$ cat config.mk
export PLATFORM = ihp-sg13g2
export DESIGN_NAME = ssd_scan_ctrl
export DESIGN_NICKNAME = d
export VERILOG_FILES = /design/src/rtl/ssd_scan_ctrl.sv
export SDC_FILE = /design/constraint.sdc
export NUM_CORES = 1
export LEC_CHECK = 0
export ABC_AREA = 0
export CAP_MARGIN = 10
export CORE_MARGIN = 20
export CORE_UTILIZATION = 40
export DETAILED_ROUTE_END_ITERATION = 16
export DONT_BUFFER_PORTS = 1
export PLACE_DENSITY = 0.54
export SLEW_MARGIN = 20
export SYNTH_ARGS = -nofsm -noshare
export SYNTH_HDL_FRONTEND = slang
export SYNTH_SLANG_ARGS = --single-unit
$ cat constraint.sdc
create_clock -name clk -period 1.7 [get_ports clk]
set_input_delay 0.34 -clock clk [delete_from_list [all_inputs] [get_ports clk]]
set_output_delay 0.34 -clock clk [all_outputs]
set_load 0.03 [all_outputs]
$ cat src/rtl/ssd_scan_ctrl.sv
// Multiplexed seven-segment scan controller: double-buffered digit data with a
// frame-aligned load handshake, blanking/blink/leading-zero suppression and PWM dimming.
module ssd_scan_ctrl #(
  parameter int NUM_DIGITS   = 8,
  parameter int DIV          = 100000,
  parameter int BRIGHT_BITS  = 3,
  parameter int BLINK_FRAMES = 64
) (
  input  logic                    clk,
  input  logic                    rst_n,
  input  logic [4*NUM_DIGITS-1:0] value,
  input  logic [NUM_DIGITS-1:0]   dp_value,
  input  logic [NUM_DIGITS-1:0]   blank_mask,
  input  logic [NUM_DIGITS-1:0]   blink_mask,
  input  logic                    lz_blank,
  input  logic [BRIGHT_BITS-1:0]  brightness,
  input  logic                    load,
  output logic                    load_done,
  output logic                    frame_start,
  output logic [6:0]              display,
  output logic                    DP,
  output logic [NUM_DIGITS-1:0]   AN
);

  localparam int CNT_W = (DIV > 1) ? $clog2(DIV) : 1;
  localparam int IDX_W = (NUM_DIGITS > 1) ? $clog2(NUM_DIGITS) : 1;
  localparam int BLK_W = (BLINK_FRAMES > 1) ? $clog2(BLINK_FRAMES) : 1;
  localparam int VW    = 4 * NUM_DIGITS;

  function automatic logic [6:0] hex_font(input logic [3:0] n);
    logic [6:0] s;
    case (n)
      4'h0: s = 7'h40;
      4'h1: s = 7'h79;
      4'h2: s = 7'h24;
      4'h3: s = 7'h30;
      4'h4: s = 7'h19;
      4'h5: s = 7'h12;
      4'h6: s = 7'h02;
      4'h7: s = 7'h78;
      4'h8: s = 7'h00;
      4'h9: s = 7'h10;
      4'hA: s = 7'h08;
      4'hB: s = 7'h03;
      4'hC: s = 7'h46;
      4'hD: s = 7'h21;
      4'hE: s = 7'h06;
      default: s = 7'h0E;
    endcase
    return s;
  endfunction

  logic [CNT_W-1:0]       cnt_q, cnt_d;
  logic [IDX_W-1:0]       idx_q, idx_d;
  logic [BLK_W-1:0]       blink_cnt_q, blink_cnt_d;
  logic                   blink_q, blink_d;
  logic                   pend_q, pend_d;

  logic [VW-1:0]          stg_value_q, stg_value_d;
  logic [NUM_DIGITS-1:0]  stg_dp_q, stg_dp_d;
  logic [NUM_DIGITS-1:0]  stg_blank_q, stg_blank_d;
  logic [NUM_DIGITS-1:0]  stg_blink_q, stg_blink_d;
  logic                   stg_lz_q, stg_lz_d;
  logic [BRIGHT_BITS-1:0] stg_bright_q, stg_bright_d;

  logic [VW-1:0]          act_value_q, act_value_d;
  logic [NUM_DIGITS-1:0]  act_dp_q, act_dp_d;
  logic [NUM_DIGITS-1:0]  act_blank_q, act_blank_d;
  logic [NUM_DIGITS-1:0]  act_blink_q, act_blink_d;
  logic                   act_lz_q, act_lz_d;
  logic [BRIGHT_BITS-1:0] act_bright_q, act_bright_d;

  logic [NUM_DIGITS-1:0]  an_q, an_d;
  logic [6:0]             seg_q, seg_d;
  logic                   dp_q, dp_d;
  logic                   load_done_q, load_done_d;
  logic                   frame_start_q, frame_start_d;

  logic                   slot_end, frame_end;
  logic [NUM_DIGITS-1:0]  lz_mask;
  logic                   zero_run;
  logic                   dark;
  logic [3:0]             dig_nib;
  logic [31:0]            on_len;

  // A digit is a suppressible leading zero when it and every digit above it are zero.
  always_comb begin
    lz_mask  = '0;
    zero_run = 1'b1;
    for (int unsigned k = 0; k < NUM_DIGITS; k++) begin
      zero_run = zero_run & (act_value_q[4*(NUM_DIGITS-1-k) +: 4] == 4'h0);
      lz_mask[NUM_DIGITS-1-k] = zero_run & (k != NUM_DIGITS-1);
    end
  end

  always_comb begin
    slot_end  = (cnt_q == CNT_W'(DIV - 1));
    frame_end = slot_end && (idx_q == IDX_W'(NUM_DIGITS - 1));

    cnt_d = slot_end ? '0 : cnt_q + CNT_W'(1);
    idx_d = idx_q;
    if (slot_end) idx_d = frame_end ? '0 : idx_q + IDX_W'(1);

    blink_cnt_d = blink_cnt_q;
    blink_d     = blink_q;
    if (frame_end) begin
      if (blink_cnt_q == BLK_W'(BLINK_FRAMES - 1)) begin
        blink_cnt_d = '0;
        blink_d     = ~blink_q;
      end else begin
        blink_cnt_d = blink_cnt_q + BLK_W'(1);
      end
    end

    stg_value_d  = stg_value_q;
    stg_dp_d     = stg_dp_q;
    stg_blank_d  = stg_blank_q;
    stg_blink_d  = stg_blink_q;
    stg_lz_d     = stg_lz_q;
    stg_bright_d = stg_bright_q;
    if (load) begin
      stg_value_d  = value;
      stg_dp_d     = dp_value;
      stg_blank_d  = blank_mask;
      stg_blink_d  = blink_mask;
      stg_lz_d     = lz_blank;
      stg_bright_d = brightness;
    end

    act_value_d  = act_value_q;
    act_dp_d     = act_dp_q;
    act_blank_d  = act_blank_q;
    act_blink_d  = act_blink_q;
    act_lz_d     = act_lz_q;
    act_bright_d = act_bright_q;
    pend_d       = pend_q;
    // A load landing on the boundary itself bypasses staging and supersedes any pending set.
    if (frame_end) begin
      pend_d = 1'b0;
      if (load) begin
        act_value_d  = value;
        act_dp_d     = dp_value;
        act_blank_d  = blank_mask;
        act_blink_d  = blink_mask;
        act_lz_d     = lz_blank;
        act_bright_d = brightness;
      end else if (pend_q) begin
        act_value_d  = stg_value_q;
        act_dp_d     = stg_dp_q;
        act_blank_d  = stg_blank_q;
        act_blink_d  = stg_blink_q;
        act_lz_d     = stg_lz_q;
        act_bright_d = stg_bright_q;
      end
    end else if (load) begin
      pend_d = 1'b1;
    end
    load_done_d = frame_end && (load || pend_q);
  end

  always_comb begin
    dig_nib = act_value_q[{idx_q, 2'b00} +: 4];
    dark    = act_blank_q[idx_q]
            | (act_blink_q[idx_q] & blink_q)
            | (act_lz_q & lz_mask[idx_q]);
    on_len  = ((32'(act_bright_q) + 32'd1) * 32'(DIV)) >> BRIGHT_BITS;

    an_d = '1;
    if (!dark && (32'(cnt_q) < on_len)) an_d[idx_q] = 1'b0;
    seg_d         = dark ? 7'h7F : hex_font(dig_nib);
    dp_d          = ~(act_dp_q[idx_q] & ~dark);
    frame_start_d = (idx_q == '0) && (cnt_q == '0);
  end

  always_ff @(posedge clk or negedge rst_n) begin
    if (!rst_n) begin
      cnt_q         <= '0;
      idx_q         <= '0;
      blink_cnt_q   <= '0;
      blink_q       <= 1'b0;
      pend_q        <= 1'b0;
      stg_value_q   <= '0;
      stg_dp_q      <= '0;
      stg_blank_q   <= '0;
      stg_blink_q   <= '0;
      stg_lz_q      <= 1'b0;
      stg_bright_q  <= '1;
      act_value_q   <= '0;
      act_dp_q      <= '0;
      act_blank_q   <= '0;
      act_blink_q   <= '0;
      act_lz_q      <= 1'b0;
      act_bright_q  <= '1;
      an_q          <= '1;
      seg_q         <= 7'h7F;
      dp_q          <= 1'b1;
      load_done_q   <= 1'b0;
      frame_start_q <= 1'b0;
    end else begin
      cnt_q         <= cnt_d;
      idx_q         <= idx_d;
      blink_cnt_q   <= blink_cnt_d;
      blink_q       <= blink_d;
      pend_q        <= pend_d;
      stg_value_q   <= stg_value_d;
      stg_dp_q      <= stg_dp_d;
      stg_blank_q   <= stg_blank_d;
      stg_blink_q   <= stg_blink_d;
      stg_lz_q      <= stg_lz_d;
      stg_bright_q  <= stg_bright_d;
      act_value_q   <= act_value_d;
      act_dp_q      <= act_dp_d;
      act_blank_q   <= act_blank_d;
      act_blink_q   <= act_blink_d;
      act_lz_q      <= act_lz_d;
      act_bright_q  <= act_bright_d;
      an_q          <= an_d;
      seg_q         <= seg_d;
      dp_q          <= dp_d;
      load_done_q   <= load_done_d;
      frame_start_q <= frame_start_d;
    end
  end

  assign AN          = an_q;
  assign display     = seg_q;
  assign DP          = dp_q;
  assign load_done   = load_done_q;
  assign frame_start = frame_start_q;

endmodule

==> qor.yml <==
clock_tree:
  numCtsBuffers: 49
  clk_pin_slew_ns: 0.03
  cts-hold-fix-buffers: 0
  cts.path.max_buffers: 3
  cts-htree-levels: 5
  cts_tree: "built"
  worstSkewPairLatency_ns: 0.37
  root_buffer: "buf_8"
  clock-sinks: 166
worst_setup_path:
  critical_path_peak_fanout: 7
  cp.arrival_ns: 1.82
  critical_path.most_common_cell: "a221oi_1"
  crit_type: "reg2reg"
  reg2reg_slack_ns: 0.10
  reg2reg_depth: 9
  required_ns: 1.92
  cp_slowest_cell: "dfrbpq_1"
  critPathCaptureType: "flop"
  slowest_delay_ns: 0.24
  crit_chain: "buf_2 > nor2_1 > o21ai_1 > a221oi_1 > and3_1 > a221oi_1 > a21o_1 > buf_1 > nor3_1"
  start_kind: "flop"
synthesis:
  yosys.area.top_type: "dfrbpq_1"
  synth_warnings: 1
  syn_area_sq_um: 14300
  synth.distinct_cells: 36
  synth_area_leaders: "dfrbpq_1, mux2_1, mux4_1, nor2_1, xnor2_1"
  synth_nets: 708
  avgSynthCellArea_sq_um: 22.1
  synth_common_cells: "dfrbpq_1, mux2_1, nor2_1"
  synth_flop_cell: "dfrbpq_1"
  ys_seq_area_frac: 0.570
  synthCells: 645
  synth_top_area_frac: 0.570
  synth_seq_cells: 166
  yosysMostFrequentCell: "dfrbpq_1"
route:
  ant_nets: 0
  avgViaCountPerCell: 6.90
  detail_route.wl_per_cell_um: 34.8
  wl_metal3_mm: 11.6
  drt-metal2-wl_mm: 12.5
  metal4_length_um: 543
  vias: 4879
  drt_wl_total_mm: 24.6
  drt_iter0_markers: 284
  dr.pass1.iters: 5
  drc: 0
timing:
  final-setup-viol-count: 0
  tightest_slew_ns: 0.266
  final_max_slew_viol_count: 0
  finalHoldViolations: 0
  drv_fanout: 1
  fmax_mhz: 625
  hold_slack_ns: 0.0682
  post-route-period-util: 0.941
  skew_ns: 0.00859
  period_needed_ns: 1.60
  slew-limit-headroom: 0.894
  rsz0062_at_grt: "true"
die:
  initial_core_util: 0.409
  die_y_um: 229
  rows: 49
  core_sq_um: 34900
  die_w_um: 229
  io_pins: 81
  tap_cells: 0
  die_area_sq_um: 52400
run_status:
  failed_checks: "fanout limit"
  outcome: "finished, violations left"
cells_and_area:
  postLayoutCoreUtil: 0.448
  register_area_sq_um: 8140
  syn_to_final_growth_pct: 9.66
  final_net_count: 766
  drive_above_1_share: 0.116
  multi_input_area_sq_um: 5300
  fillers: 1956
  num_antenna_cells: 0
flow_run:
  maxCapViolCount: 0
power_and_ir_drop:
  p_total_mw: 9.56
  peakVddDrop_mv: 18.2
  power_leakage_nw: 1320
  power_density_nw_per_um2: 611
global_routing:
  grt_antenna_before_repair: 0
  grt_overflow_total: 0
  grt_max_degree: 167
  grt_pass1_wl_mm: 37.8
  first_global_vias: 5343
  grt_usage: 0.0638
min_path:
  holdPathStages: 1
  holdCritPathClass: "in2reg"
placed_design:
  dpl.hpwl_mm: 17.7
  numPortBuffers: 0
  gp_congestion: 0.515
[flip-flops by register name, indices dropped and copies added (netlist names), 3 cells and up]
name / cells
AN: 8
act_blank_q: 8
act_blink_q: 8
act_bright_q: 3
act_dp_q: 8
act_value_q: 32
blink_cnt_q: 6
cnt_q: 17
display: 7
idx_q: 3
stg_blank_q: 8
stg_blink_q: 8
stg_bright_q: 3
stg_dp_q: 8
stg_value_q: 32
[kinds of logic (layout without fill, tap and decap cells)]
| family | Yosys count | count (layout) | share of synthesized area |
|---|---|---|---|
| mux | 133 | 133 | 0.180 |
| simple gates | 173 | 173 | 0.112 |
| compound gates | 61 | 61 | 0.0466 |
| buf+inv | 81 | 143 | 0.0603 |
| xor+xnor | 31 | 31 | 0.0315 |
| flops | 166 | 166 | 0.570 |
[worst max-delay path, delay by kind of cell (launching register included)]
kind / cells / cell delay (ns)
flip-flops: 1 / 0.24
AND/OR/NAND/NOR: 3 / 0.40
buffers and inverters: 2 / 0.28
AO/OA/AOI/OAI: 4 / 0.53
[metrics by stage]
stage	setup slack [ns]	TNS (ns)	area (sq um)	instances
5_1_grt	-0.0173	-0.0173	15700	707
3_3_place_gp	0.0929	0	14100	649
3_5_place_dp	0.0200	0	14100	649
2_1_floorplan	0.323	0	14300	645
4_1_cts	0.0165	0	15600	704
6_report	0.101	0	15700	707
[power breakdown]
group	switching, mW	total [mW]	internal [mW]
combinational	0.0463	0.129	0.0828
clock	1.25	4.04	2.80
sequential	0.0231	5.39	5.36
[repair_timing]
item	CTS	global route
endpoints found under the setup margin	0	29
setup buffers	0	3
resized for setup	0	11
[final cells by class]
type | instances | area share
Clock inverter | 6 | 0.00209
Multi-Input combinational cell | 398 | 0.339
Inverter | 30 | 0.0104
Timing Repair Buffer | 58 | 0.0327
Sequential cell | 166 | 0.520
Clock buffer | 49 | 0.0961
[cells in the final DEF, fill, tap and decap left out, types with 3 or more instances in the layout]
master,synthesis,layout
buf_16,2,16
dfrbpq_2,0,3
dfrbpq_1,166,163
nor4_1,11,10
or4_1,3,3
mux2_1,125,124
inv_1,30,36
nand2_1,30,30
a22oi_1,5,5
buf_8,9,36
nand3_1,10,10
a21oi_1,14,13
o21ai_1,21,21
nor3_1,14,14
or2_1,9,9
nor2_1,32,32
nand3b_1,3,3
a21o_1,6,6
xor2_1,15,15
and2_1,12,12
xnor2_1,16,16
nor4_2,2,3
buf_1,13,41
nor2b_1,17,16
a221oi_1,14,14
nand2b_1,11,11
buf_2,17,11
buf_4,10,3
and3_1,3,3
mux4_1,8,8
nand4_1,9,9
[layer usage]
layer | part of all wire | GRT usage | vias to the layer above
Metal2 | 0.51 | 0.151 | 2275
Metal3 | 0.47 | 0.108 | 96
Metal5 | 0 | 0 | -
Metal4 | 0.022 | 0.00118 | 0
Metal1 | - | - | 2508
[path summary, 6_finish.rpt]
| path | start | end |
|---|---|---|
| min in group asynchronous | rst_n | stg_dp_q[1] |
| worst min register to register | blink_cnt_q[1] | blink_cnt_q[1] |
| worst min-delay path | brightness[1] | stg_bright_q[1] |
| worst max-delay path | cnt_q[6] | AN[2] |
| worst max register to register | cnt_q[6] | AN[2] |
| max in group asynchronous | rst_n | display[3] |
Power figures use the tool's default switching activity.
